<file path="src/rtl/toggle_bank_pkg.sv">
// Shared constants for the front-panel toggle bank: channel indices and holdoff default.
// Optional build macro TOGGLE_BANK_HOLDOFF_EN enables per-channel holdoff counters.
package toggle_bank_pkg;

  localparam int CH_MODE         = 0;
  localparam int CH_ALARM        = 1;
  localparam int CH_H24          = 2;
  localparam int CH_CHIME        = 3;
  localparam int MAX_CH          = 16;
  localparam int HOLDOFF_DEFAULT = 3;

  // Counter width for a holdoff window; never collapses to zero bits.
  function automatic int hold_w(input int holdoff);
    return (holdoff < 1) ? 1 : $clog2(holdoff + 1);
  endfunction

endpackage

</file>
<file path="src/rtl/toggle_bank_if.sv">
// Bus between button conditioning, the toggle bank and the clock control FSMs.
// Optional build macro TOGGLE_BANK_HOLDOFF_EN does not change this interface.
interface toggle_bank_if #(
  parameter int N = 4
);
  // No valid/ready: every bit of signal/set/clr is a request for the cycle it is high,
  // always accepted; signal_tog/changed are registered and valid every cycle after reset.
  logic [N-1:0] signal;
  logic [N-1:0] set;
  logic [N-1:0] clr;
  logic [N-1:0] signal_tog;
  logic [N-1:0] changed;

  modport master (output signal, set, clr, input signal_tog, changed);
  modport slave  (input signal, set, clr, output signal_tog, changed);
endinterface

</file>
<file path="src/rtl/toggle_bank_cell.sv">
// One toggle channel: edge detect, optional holdoff, clr > set > event priority.
// Holdoff counter present only when TOGGLE_BANK_HOLDOFF_EN is defined.
module toggle_bank_cell
  import toggle_bank_pkg::*;
#(
  parameter int EDGE    = 1,
  parameter int HOLDOFF = HOLDOFF_DEFAULT
) (
  input  logic ck,
  input  logic reset,
  input  logic signal_i,
  input  logic set_i,
  input  logic clr_i,
  input  logic tog_i,
  input  logic load_i,
  output logic cand_o,
  output logic rise_o,
  output logic ev_acc_o
);

  logic sig_prev_q, sig_prev_d;
  logic ev;
  logic busy;

`ifdef TOGGLE_BANK_HOLDOFF_EN
  localparam int CW = hold_w(HOLDOFF);
  logic [CW-1:0] cnt_q, cnt_d;

  assign busy = (cnt_q != '0);

  always_comb begin
    cnt_d = cnt_q;
    if (load_i)    cnt_d = CW'(HOLDOFF);
    else if (busy) cnt_d = cnt_q - 1'b1;
  end

  always_ff @(posedge ck or posedge reset) begin
    if (reset) cnt_q <= '0;
    else       cnt_q <= cnt_d;
  end
`else
  logic unused_cfg;
  assign busy       = 1'b0;
  assign unused_cfg = (HOLDOFF > 0) ? load_i : 1'b0;
`endif

  always_comb begin
    sig_prev_d = signal_i;
    ev         = (EDGE != 0) ? (signal_i & ~sig_prev_q) : signal_i;
    ev_acc_o   = ev & ~busy & ~clr_i & ~set_i;
    if (clr_i)             cand_o = 1'b0;
    else if (set_i)        cand_o = 1'b1;
    else if (ev & ~busy)   cand_o = ~tog_i;
    else                   cand_o = tog_i;
    rise_o = cand_o & ~tog_i;
  end

  // All-ones after reset so a button held through reset is not seen as a fresh press.
  always_ff @(posedge ck or posedge reset) begin
    if (reset) sig_prev_q <= 1'b1;
    else       sig_prev_q <= sig_prev_d;
  end

endmodule

</file>
<file path="src/rtl/toggle_bank.sv">
// N-channel toggle register with optional radio-button grouping and a change strobe.
// Build macro TOGGLE_BANK_HOLDOFF_EN adds a per-channel ignore window after each toggle.
module toggle_bank
  import toggle_bank_pkg::*;
#(
  parameter int           N         = 4,
  parameter logic [N-1:0] RESET_VAL = {N{1'b0}},
  parameter int           EDGE      = 1,
  parameter int           ONEHOT    = 0,
  parameter int           HOLDOFF   = HOLDOFF_DEFAULT
) (
  input logic         ck,
  input logic         reset,
  toggle_bank_if.slave bus
);

  logic [N-1:0] cand, rise, ev_acc, win, load;
  logic [N-1:0] tog_q, tog_d, chg_q, chg_d;

  for (genvar i = 0; i < N; i++) begin : g_cell
    toggle_bank_cell #(
      .EDGE    (EDGE),
      .HOLDOFF (HOLDOFF)
    ) u_cell (
      .ck       (ck),
      .reset    (reset),
      .signal_i (bus.signal[i]),
      .set_i    (bus.set[i]),
      .clr_i    (bus.clr[i]),
      .tog_i    (tog_q[i]),
      .load_i   (load[i]),
      .cand_o   (cand[i]),
      .rise_o   (rise[i]),
      .ev_acc_o (ev_acc[i])
    );
  end

  // Lowest rising channel wins the radio group; only its own event arms its holdoff.
  always_comb begin
    win = rise & (~rise + N'(1));
    if ((ONEHOT != 0) && (rise != '0)) begin
      tog_d = win;
      load  = ev_acc & win;
    end else begin
      tog_d = cand;
      load  = ev_acc;
    end
    chg_d = tog_d ^ tog_q;
  end

  always_ff @(posedge ck or posedge reset) begin
    if (reset) begin
      tog_q <= RESET_VAL;
      chg_q <= '0;
    end else begin
      tog_q <= tog_d;
      chg_q <= chg_d;
    end
  end

  assign bus.signal_tog = tog_q;
  assign bus.changed    = chg_q;

endmodule

</file>
<file path="src/flat_wrapper.sv">
// flat-port wrapper written by rule: the top's interface ports become plain ports
module toggle_bank_flat import toggle_bank_pkg::*;
#(
  parameter int           N         = 4,
  parameter logic [N-1:0] RESET_VAL = {N{1'b0}},
  parameter int           EDGE      = 1,
  parameter int           ONEHOT    = 0,
  parameter int           HOLDOFF   = HOLDOFF_DEFAULT
)
  (ck, reset, bus_signal, bus_set, bus_clr, bus_signal_tog, bus_changed);
  toggle_bank_if #(.N(N)) bus_i ();
  input logic ck;
  input logic reset;
  input wire logic [$bits(bus_i.signal)-1:0] bus_signal;
  input wire logic [$bits(bus_i.set)-1:0] bus_set;
  input wire logic [$bits(bus_i.clr)-1:0] bus_clr;
  output wire logic [$bits(bus_i.signal_tog)-1:0] bus_signal_tog;
  output wire logic [$bits(bus_i.changed)-1:0] bus_changed;
  assign bus_i.signal = bus_signal;
  assign bus_i.set = bus_set;
  assign bus_i.clr = bus_clr;
  assign bus_signal_tog = bus_i.signal_tog;
  assign bus_changed = bus_i.changed;
  toggle_bank #(.N(N), .RESET_VAL(RESET_VAL), .EDGE(EDGE), .ONEHOT(ONEHOT), .HOLDOFF(HOLDOFF)) u_core (.ck(ck), .reset(reset), .bus(bus_i));
endmodule
</file>
<file path="config.mk">
export PLATFORM = asap7
export DESIGN_NAME = toggle_bank_flat
export DESIGN_NICKNAME = d
export VERILOG_FILES = /design/src/rtl/toggle_bank_pkg.sv /design/src/rtl/toggle_bank_if.sv /design/src/rtl/toggle_bank_cell.sv /design/src/rtl/toggle_bank.sv /design/src/flat_wrapper.sv
export SDC_FILE = /design/constraint.sdc
export NUM_CORES = 1
export LEC_CHECK = 0
export BUFFER_PORTS_ARGS = -buffer_cell BUFx3_ASAP7_75t_R
export CAP_MARGIN = 15
export CORE_ASPECT_RATIO = 1.2
export CORE_MARGIN = 1
export CORE_UTILIZATION = 44
export CORNER = WC
export DETAILED_ROUTE_END_ITERATION = 6
export PLACE_DENSITY_LB_ADDON = 0.08
export SKIP_LAST_GASP = 1
export SLEW_MARGIN = 20
export SYNTH_ARGS = -nofsm -noshare
export SYNTH_HDL_FRONTEND = slang
export SYNTH_SLANG_ARGS = --single-unit
</file>
<file path="constraint.sdc">
# times in ps, capacitances in fF
create_clock -name ck -period 200 [get_ports ck]
set_input_delay 0 -clock ck [delete_from_list [all_inputs] [get_ports ck]]
set_output_delay 0 -clock ck [all_outputs]
set_load 0.5 [all_outputs]
</file>
==> key figures, run 1 <==
Final layout
  – P&R area growth vs syn: 70.2%
  – Post-layout util: 79.8%
  – Nets: 138
  – Post-Layout Cell Count: 156
  – Ratio of cells with drive above 1 in the final layout: 66.4%
  – Antenna cells: 0
  – Multi-input combinational cell area: 3.03 sq um
  – Post-route cell area: 14.6 sq um
  – Fillcell total: 94
  – Sequential cell area: 4.55 sq um

Floorplan
  – Core Rows: 17
  – Die Area: 41.3 sq um
  – Starting Density: 46.9%
  – I/O pin cnt: 22
  – DIE WIDTH: 6.04 microns
  – Core ar.: 18.3 sq um
  – Die height: 6.84 microns

Timing
  – Final min period: 231 ps
  – Worst Skew: 0.159 ps
  – Fmax: 4330 MHz
  – Final Hold Fails: 0
  – # setup viols final: 12
  – WHS: 3.07 ps
  – Worst-Margin Slew: 118 ps
  – Max-slew violations: 0
  – RSZ-0062 raised after global routing: yes
  – Setup WS post-layout: -30.7 ps
  – Worst slew margin: 63.1%
  – Period utilization: 115%

Yosys
  – Compound-Gate Fraction of Synth Area: 12.2%
  – Post-synthesis xor/xnor area fraction: 8.14%
  – Yosys reg bits: 12
  – Fraction of the mapped netlist area in adder cells: 0%
  – Post-Syn Area: 8.60 sq um
  – Post-synth top area share: 52.9%
  – Unique cell type count in the Yosys netlist: 11
  – Seq/Total Area, Yosys: 52.9%
  – Post-synth top area cell: DFFASRHQNx1
  – Largest family of logic cells by synthesized area: simple AND/OR/NAND/NOR gates
  – Ranking of synthesized cells by area: DFFASRHQNx1 (53%), XNOR2x1 (8.1%), AO221x2 (7.5%), AND2x4 (6.8%), INVx2 (5.4%)
  – Cells after Synth: 54
  – Ys Warns: 1
  – Synthesized area per cell: 0.159 sq um
  – Simple-gate share of the synthesized area: 14.9%

Power
  – Sw Ratio: 27.6%
  – Leakage: 148 nW
  – Reg power frac: 42.3%
  – Net Sw Power: 0.0000330 W
  – Clock network fraction of total power: 23.6%
  – Internal power: 0.0000863 W
  – Pwr/cell area: 8160 nW/um^2
  – Combinational share of power: 34.1%
  – Peak VDD IR: 0.00288 V

Setup path
  – Worst-path cell chain: BUFx2, AND3x1, AO221x2
  – R2r setup slk: -31 ps
  – Worst R2R Start: u_core.bus.signal_tog[3]
  – CP startpoint: u_core.bus.signal_tog[3]
  – WP data arrival: 265 ps
  – Endpoint type of the worst setup path: flop
  – CP Max Fanout: 2
  – Worst Path Required: 234 ps
  – CP max stage cell: DFFASRHQNx1
  – CP Launch Type: flop
  – Crit Path Class: reg -> reg
  – Slowest stage delay, CP: 97 ps

Drt
  – Vias: 702
  – Number of routed nets with antenna violations: 0
  – DRC viols: 0
  – Vias/cell: 4.50
  – WL M3: 82 microns
  – Wl on M2: 45 microns
  – Pre-antenna DRT Iters: 2
  – Routed len/inst: 1.01 microns
  – Final wirelength: 157 microns
  – Detailed Route Iter0 Violations: 4
  – Routed length on M4: 20 microns

Placement
  – Placed Area: 12.0 sq um
  – Post-place setup slack: -13.1 ps
  – Placed cells: 121
  – Global placement routability congestion: 0.516
  – Count of input and output buffers: 21
  – Post-DP HPWL: 111 microns

GRT
  – First-pass GRT wire length: 277 microns
  – GR Overflow Total: 0
  – Vias in the first global route: 756
  – Largest net degree at the start of global routing: 9
  – Total GRT Usage: 5.27%

Status
  – Failing checks: setup timing
  – Status: complete, but fails checks

Job
  – Max-cap check violation count: 0

Clocking
  – CTS tree: built
  – Clock slew at reported path FFs: 31 ps
  – Clk root buf: BUFx2
  – TritonCTS Buffers: 3
  – Clk sink count: 12
  – CTS max path bufs: 2
  – CTS H-tree depth: 1
  – Clock Latency Late Sink: 58 ps

Worst hold path
  – Worst hold path type: in -> reg
  – Worst Hold Launch: bus_set[1]
## what timing repair did
action                                  CTS  global route
gates resized for setup                   4             0
hold buffers                             27             1
pin swaps                                 3             0
setup buffers                             4             0
hold endpoints to repair                 19             1
endpoints found under the setup margin   12            12
## layer usage
metal / track usage (%) / share of wire [%]
M3: 11.5 / 52
M4: 2.84 / 13
M5: 2.80 / 5.7
M6: 0 / 0
M2: 8.49 / 29
M7: 0 / 0
## state kept, by name (all words and copies together), names as in the netlist
name	flops
u_core.bus.changed	4
u_core.bus.signal_tog	4
u_core.g_cell.u_cell.sig_prev_q	4
## power groups by stage
stage               combinational (W)  sequential (W)  clock [W]
global route                0.0000428       0.0000507  0.0000305
detailed placement          0.0000298       0.0000525          0
CTS                         0.0000403       0.0000506  0.0000283
global placement            0.0000295       0.0000524          0
finish                      0.0000408       0.0000505  0.0000282
floorplan                   0.0000167       0.0000522          0
## cells by family after synthesis
group	count (synthesis)
simple gates	12
compound gates	8
xor+xnor	4
buf+inv	17
other cells	1
flops	12
## stage by stage
stage               TNS [ps]  total power (W)
finish                  -309         0.000119
global placement       -73.6        0.0000820
detailed placement     -87.4        0.0000823
floorplan              -50.1        0.0000690
CTS                     -305         0.000119
global route            -386         0.000124
## path summary, 6_finish.rpt
| path | depth (start not counted) | endpoint |
|---|---|---|
| min | 3 | u_core.bus.signal_tog[1] |
| max | 3 | u_core.bus.changed[3] |
| min in group asynchronous | 4 | u_core.bus.signal_tog[3] |
| max in group asynchronous | 5 | u_core.bus.changed[0] |
| min reg2reg | 2 | u_core.bus.changed[0] |
| max reg2reg | 3 | u_core.bus.changed[3] |
## final cells by class
cell class              instances  area share [%]
inverters                      13            4.68
tie cells                      12            3.59
clock buffers                   3            1.49
multi-input cells              24            20.7
flip-flops and latches         12            31.1
well taps                      34            6.77
repair buffers                 58            31.7
## cells in the final DEF (no fill, tap or decap)
master | synthesis | routed
BUFx2 | 4 | 33
BUFx3 | 0 | 28
DFFASRHQNx1 | 12 | 12
TIEHIx1 | 1 | 12
INVx2 | 8 | 8
INVx1 | 5 | 5
AND2x4 | 4 | 4
XNOR2x1 | 4 | 4
OA21x2 | 4 | 4
NOR2x1 | 4 | 4
AND3x1 | 4 | 4
AO221x2 | 4 | 4
## synthesized netlist by cell type, drive strengths merged
cell type / instances
BUF: 4
AND2: 4
AO221: 4
OA21: 4
DFFASRHQN: 12
XNOR2: 4
INV: 13
NOR2: 4
TIEHI: 1
AND3: 4
## worst max-delay path: cells and delay by family, from the launching register on
kind | cells | cell delay (ps)
AOI/OAI and AO/OA | 1 | 31
buffers and inverters | 1 | 41
DFF | 1 | 97
and+or+nand+nor | 1 | 37
Note: power is estimated with default switching activity, not from simulation.
==> run 2: changes to the inputs <==
Settings changed: CORE_ASPECT_RATIO 1.2 to not set, CORE_UTILIZATION 44 to 47, CTS_BUF_LIST set to BUFx8_ASAP7_75t_R, PLACE_DENSITY set to 0.88, PLACE_DENSITY_LB_ADDON 0.08 to not set.
==> run 2 against run 1 <==
Compared with the run above:
- the run still ends with setup timing unresolved
- die area down 4.6%
- via count increased by 5.7%
- final cell count fell by 2.6%
- core utilization up 7.2 points
- combinational power grew 3%
- routed wire length rose by 30%
- largest cell class unchanged
==> key figures, run 2 (synthesis gave the netlist of run 1 again) <==
Status
  – Status: complete, but fails checks
  – Failing checks: setup timing

Timing
  – Final Hold Fails: 0 (unchanged)
  – Worst slew margin: 56.4% (-6.7 points)
  – WHS: 5.52 ps (+2.45 ps)
  – RSZ-0062 raised after global routing: yes
  – Worst-Margin Slew: 140 ps (+21.4 ps)
  – Final min period: 240 ps (+9.72 ps)
  – Worst Skew: 0.215 ps (+0.0558 ps)
  – # setup viols final: 12 (unchanged)
  – Setup WS post-layout: -40.4 ps (-9.72 ps)
  – Max-slew violations: 0 (unchanged)
  – Fmax: 4160 MHz (-4.0%)
  – Period utilization: 120% (+4.9 points)
  – TNS Setup: -316 ps (-7.75 ps)

Clocking
  – Clock slew at reported path FFs: 17 ps (-14 ps)
  – Clock Latency Late Sink: 59 ps (about the same)
  – CTS tree: built
  – Clk sink count: 12 (unchanged)
  – TritonCTS Buffers: 3 (unchanged)
  – Clk root buf: BUFx8
  – CTS H-tree depth: 1 (unchanged)
  – CTS max path bufs: 2 (unchanged)

Setup path
  – Endpoint type of the worst setup path: output pin
  – Worst Path Required: 200 ps (-34 ps)
  – CP Launch Type: flop
  – CP Buf/Inv Count: 3 (+2)
  – Crit Path Class: reg -> out
  – WP data arrival: 240 ps (-25 ps)
  – CP Max Fanout: 3 (+1)
  – CP max stage cell: DFFASRHQNx1
  – Worst-path cell chain: INVx2, BUFx3, BUFx3
  – Most frequent CP cell: BUFx3
  – Slowest stage delay, CP: 109 ps (+11 ps)
  – Delay-heaviest family, CP: flip-flops

GRT
  – Total GRT Usage: 6.68% (+1.4 points)
  – First-pass GRT wire length: 328 microns (+18%)
  – GR Overflow Total: 0 (unchanged)
  – Largest net degree at the start of global routing: 10 (+1)
  – Vias in the first global route: 750 (-0.79%)

Drt
  – Detailed Route Iter0 Violations: 23 (+19)
  – Pre-antenna DRT Iters: 2 (unchanged)
  – Number of routed nets with antenna violations: 0 (unchanged)
  – WL M3: 115 microns (+40%)
  – Final wirelength: 204 microns (+30%)
  – Routed length on M4: 20 microns (unchanged)
  – Routed len/inst: 1.34 microns (+33%)
  – Wl on M2: 62 microns (+38%)
  – DRC viols: 0 (unchanged)
  – Vias: 742 (+5.7%)
  – Vias/cell: 4.88 (+8.5%)

Power
  – Clock network fraction of total power: 38.1% (+14 points)
  – Net Sw Power: 0.0000358 W (+8.6%)
  – Combinational share of power: 27.8% (-6.3 points)
  – Pwr/cell area: 10200 nW/um^2 (+24%)
  – Leakage: 156 nW (+5.2%)
  – Internal power: 0.000115 W (+33%)
  – Sw Ratio: 23.8% (-3.8 points)
  – Peak VDD IR: 0.00530 V (+84%)
  – Reg power frac: 34.1% (-8.2 points)

Placement
  – Count of input and output buffers: 21 (unchanged)
  – Placed Area: 11.9 sq um (-0.97%)
  – Post-DP HPWL: 126 microns (+14%)
  – Global placement routability congestion: 0.513 (-0.48%)
  – Post-place setup slack: -15.4 ps (-2.39 ps)

Final layout
  – Nets: 138 (unchanged)
  – Antenna cells: 0 (unchanged)
  – Post-route cell area: 14.8 sq um (+1.4%)
  – Post-layout util: 87.0% (+7.2 points)
  – Fillcell total: 52 (-45%)
  – P&R area growth vs syn: 72.5%
  – Ratio of cells with drive above 1 in the final layout: 66.4% (unchanged)
  – Most frequent cells in the layout: BUFx2 (29), BUFx3 (29), DFFASRHQNx1 (12), TIEHIx1 (12), INVx2 (8)

Floorplan
  – Core ar.: 17.1 sq um (-7.0%)
  – DIE WIDTH: 6.28 microns (+4.0%)
  – Die height: 6.28 microns (-8.3%)
  – Core Rows: 15 (-2)
  – I/O pin cnt: 22 (unchanged)
  – Starting Density: 50.4% (+3.5 points)
  – Die Area: 39.4 sq um (-4.6%)

Worst hold path
  – Worst hold path type: in -> reg

Job
  – Max-cap check violation count: 0 (unchanged)
run 2: changes by cell type in the layout (fill, tap and decap cells not counted):
cell,before,now
BUFx2,33,29
BUFx3,28,29
BUFx8,0,3
run 2: repair_timing:
action / 4_1_cts / 5_1_grt
resized for setup: 5 / 0
pin swaps: 0 / 5
hold buffers: 26 / 0
endpoints found under the hold margin: 20 / 0
setup buffers: 6 / 0
setup endpoints to repair: 12 / 12
run 2: metrics by stage:
stage / total power, W / cells
floorplan: 0.0000690 / 65
global placement: 0.0000818 / 117
detailed placement: 0.0000827 / 117
CTS: 0.000149 / 152
global route: 0.000155 / 152
finish: 0.000151 / 152
run 2: path summary, 6_finish.rpt:
path                                          start                  endpoint  slack, ps  cells after the start
max                        u_core.bus.signal_tog[1]         bus_signal_tog[1]        -40                      3
min                                      bus_set[2]  u_core.bus.signal_tog[2]          6                      3
max reg2reg                u_core.bus.signal_tog[1]  u_core.bus.signal_tog[1]        -38                      3
min reg2reg                u_core.bus.signal_tog[2]     u_core.bus.changed[2]        133                      2
max in group asynchronous                     reset  u_core.bus.signal_tog[2]         80                      5
min in group asynchronous                     reset     u_core.bus.changed[0]         24                      4
run 2: per-layer routing:
metal	vias up	GRT usage [%]	part of all wire (%)
M1	280	-	-
M3	62	15.8	56
M2	393	11.7	30
M5	0	1.58	2.5
M6	0	0	0
M7	-	0	0
M4	7	3.09	9.8
run 2: worst reg2reg max path, delay by kind of cell (launching register included):
| kind | cells | stage delay (ps) |
|---|---|---|
| buffers and inverters | 1 | 43 |
| AOI/OAI and AO/OA | 1 | 33 |
| DFF | 1 | 102 |
| xor gates and xnor gates | 1 | 32 |
run 2: final cells by class:
type	count	area, sq um	area share [%]
flip-flops and latches	12	4.55	30.6
inverters	13	0.685	4.62
tie cells	12	0.525	3.54
well taps	30	0.875	5.89
clock buffers	3	0.525	3.54
repair buffers	58	4.65	31.3
multi-input cells	24	3.03	20.4
run 2: power groups by stage:
stage | Sequential [W] | Combinational (W) | Clock (W)
floorplan | 0.0000522 | 0.0000167 | 0
global placement | 0.0000524 | 0.0000294 | 0
detailed placement | 0.0000525 | 0.0000302 | 0
CTS | 0.0000512 | 0.0000411 | 0.0000569
global route | 0.0000516 | 0.0000435 | 0.0000596
finish | 0.0000514 | 0.0000419 | 0.0000574
==> run 3: changes to the inputs <==
Settings changed: GPL_ROUTABILITY_DRIVEN set to 1, SKIP_CTS_REPAIR_TIMING set to 1.
==> run 3 against run 2 <==
Compared with the run above:
- the flow still finishes with violations (setup timing)
- register-to-register slack barely moved
- clock-buffer cell count unchanged
- die area unchanged
- sequential cell count unchanged
- critical path type unchanged
- critical endpoint is now bus_signal_tog[0]
- highest routed layer unchanged
==> key figures, run 3 (synthesis gave the netlist of run 1 again) <==
Status
  – Status: complete, but fails checks
  – Failing checks: setup timing

Floorplan
  – DIE WIDTH: 6.28 microns (unchanged)
  – Core ar.: 17.1 sq um (unchanged)
  – Die Area: 39.4 sq um (unchanged)
  – I/O pin cnt: 22 (unchanged)
  – Core Rows: 15 (unchanged)
  – Die height: 6.28 microns (unchanged)
  – Starting Density: 50.4% (unchanged)

GRT
  – Total GRT Usage: 4.69% (-2.0 points)
  – Vias in the first global route: 596 (-21%)
  – First-pass GRT wire length: 240 microns (-27%)
  – GR Overflow Total: 0 (unchanged)
  – Largest net degree at the start of global routing: 10 (unchanged)

Placement
  – Count of input and output buffers: 21 (unchanged)
  – Placed cells: 117 (unchanged)
  – Global placement routability congestion: 0.513 (unchanged)
  – Post-DP HPWL: 126 microns (unchanged)

Final layout
  – Nets: 135 (-2.2%)
  – Post-Layout Cell Count: 149 (-2.0%)
  – Ratio of cells with drive above 1 in the final layout: 65.5% (-0.85 points)
  – P&R area growth vs syn: 69.7%
  – Most frequent cells in the layout: BUFx2 (28), BUFx3 (27), DFFASRHQNx1 (12), TIEHIx1 (12), INVx2 (8)
  – Fillcell total: 73 (+40%)
  – Post-layout util: 85.6% (-1.5 points)
  – Most common cell after layout, fill and taps aside: BUFx2
  – Antenna cells: 0 (unchanged)

Setup path
  – WP data arrival: 245 ps (+4 ps)
  – Endpoint type of the worst setup path: output pin
  – CP Max Fanout: 3 (unchanged)
  – CP Launch Type: flop
  – Worst Path Required: 200 ps (about the same)
  – Crit Path Class: reg -> out
  – Most frequent CP cell: BUFx3
  – Worst-path cell chain: INVx2, BUFx3, BUFx3
  – Delay-heaviest family, CP: flip-flops
  – CP Buf/Inv Count: 3 (unchanged)
  – Slowest stage delay, CP: 112 ps (+3 ps)
  – CP max stage cell: DFFASRHQNx1

Timing
  – Worst-Margin Slew: 138 ps (-2.03 ps)
  – Fmax: 4090 MHz (-1.7%)
  – Worst slew margin: 57.0% (+0.63 points)
  – Final min period: 245 ps (+4.14 ps)
  – Worst Skew: 0.204 ps (-0.0108 ps)
  – Final Hold Fails: 0 (unchanged)
  – WHS: 4.35 ps (-1.17 ps)
  – Max-slew violations: 0 (unchanged)
  – Setup WS post-layout: -44.6 ps (-4.14 ps)
  – # setup viols final: 12 (unchanged)
  – Period utilization: 122% (+2.1 points)
  – RSZ-0062 raised after global routing: yes

Power
  – Peak VDD IR: 0.00478 V (-9.8%)
  – Pwr/cell area: 10200 nW/um^2 (+0.68%)
  – Leakage: 152 nW (-2.6%)

Drt
  – Number of routed nets with antenna violations: 0 (unchanged)
  – DRC viols: 0 (unchanged)
  – Vias: 702 (-5.4%)
  – Vias/cell: 4.71 (-3.5%)
  – Pre-antenna DRT Iters: 4 (+2)
  – Routed len/inst: 1.35 microns (+0.51%)
  – Detailed Route Iter0 Violations: 27 (+17%)
  – Final wirelength: 201 microns (-1.5%)

Clocking
  – Clk root buf: BUFx8
  – CTS H-tree depth: 1 (unchanged)
  – TritonCTS Buffers: 3 (unchanged)
  – CTS max path bufs: 2 (unchanged)
  – CTS tree: built
  – Clk sink count: 12 (unchanged)
  – Clock Latency Late Sink: 60 ps (about the same)
  – Clock slew at reported path FFs: 17 ps (about the same)

Worst hold path
  – Worst hold path type: in -> reg

Job
  – Max-cap check violation count: 0 (unchanged)
==> run 3: cell type report <==
| class | count | area, sq um | share of cell area (%) |
|---|---|---|---|
| inverters | 13 | 0.685 | 4.70 |
| repair buffers | 55 | 4.40 | 30.2 |
| flip-flops and latches | 12 | 4.55 | 31.2 |
| clock buffers | 3 | 0.525 | 3.60 |
| well taps | 30 | 0.875 | 5.99 |
| multi-input cells | 24 | 3.03 | 20.8 |
| tie cells | 12 | 0.525 | 3.60 |
==> run 3: report_power, final <==
part	total, W	switching (W)	internal (W)	leakage (nW)
Combinational	0.0000401	0.0000148	0.0000252	113
Sequential	0.0000515	0.00000284	0.0000486	28.5
Clock	0.0000577	0.0000180	0.0000397	9.90
==> run 3: worst paths after layout <==
check,from,slack [ps],to,depth (start not counted)
worst max-delay path,u_core.bus.signal_tog[0],-45,bus_signal_tog[0],3
worst min-delay path,bus_set[2],4,u_core.bus.signal_tog[2],3
worst max register to register,u_core.bus.signal_tog[1],-38,u_core.bus.signal_tog[1],3
worst min register to register,u_core.bus.signal_tog[3],128,u_core.bus.changed[3],2
max in group asynchronous,reset,80,u_core.bus.changed[2],5
min in group asynchronous,reset,23,u_core.bus.signal_tog[0],4
==> run 3: tightest hold or removal path, stage by stage <==
cell	delay, ps
BUFx2	23
BUFx3	27
OA21x2	35
==> run 3: metal layers <==
metal	global-route usage, %	vias up	wire (microns)
M6	0	0	0
M4	2.89	12	17
M5	2.11	0	8
M3	9.46	41	105
M1	-	276	-
M7	0	-	0
M2	8.62	373	69
==> run 3: per-stage QoR <==
step	power, W	cell area, sq um	TNS, ps	setup slack [ps]
final	0.000149	14.6	-303	-44.6
after global routing	0.000153	14.6	-345	-50.9
after CTS	0.000139	12.4	-277	-47.4
after detailed placement	0.0000827	11.9	-100	-15.4
after global placement	0.0000818	11.9	-69.6	-10.7
after floorplan	0.0000690	9.08	-50.1	-6.40
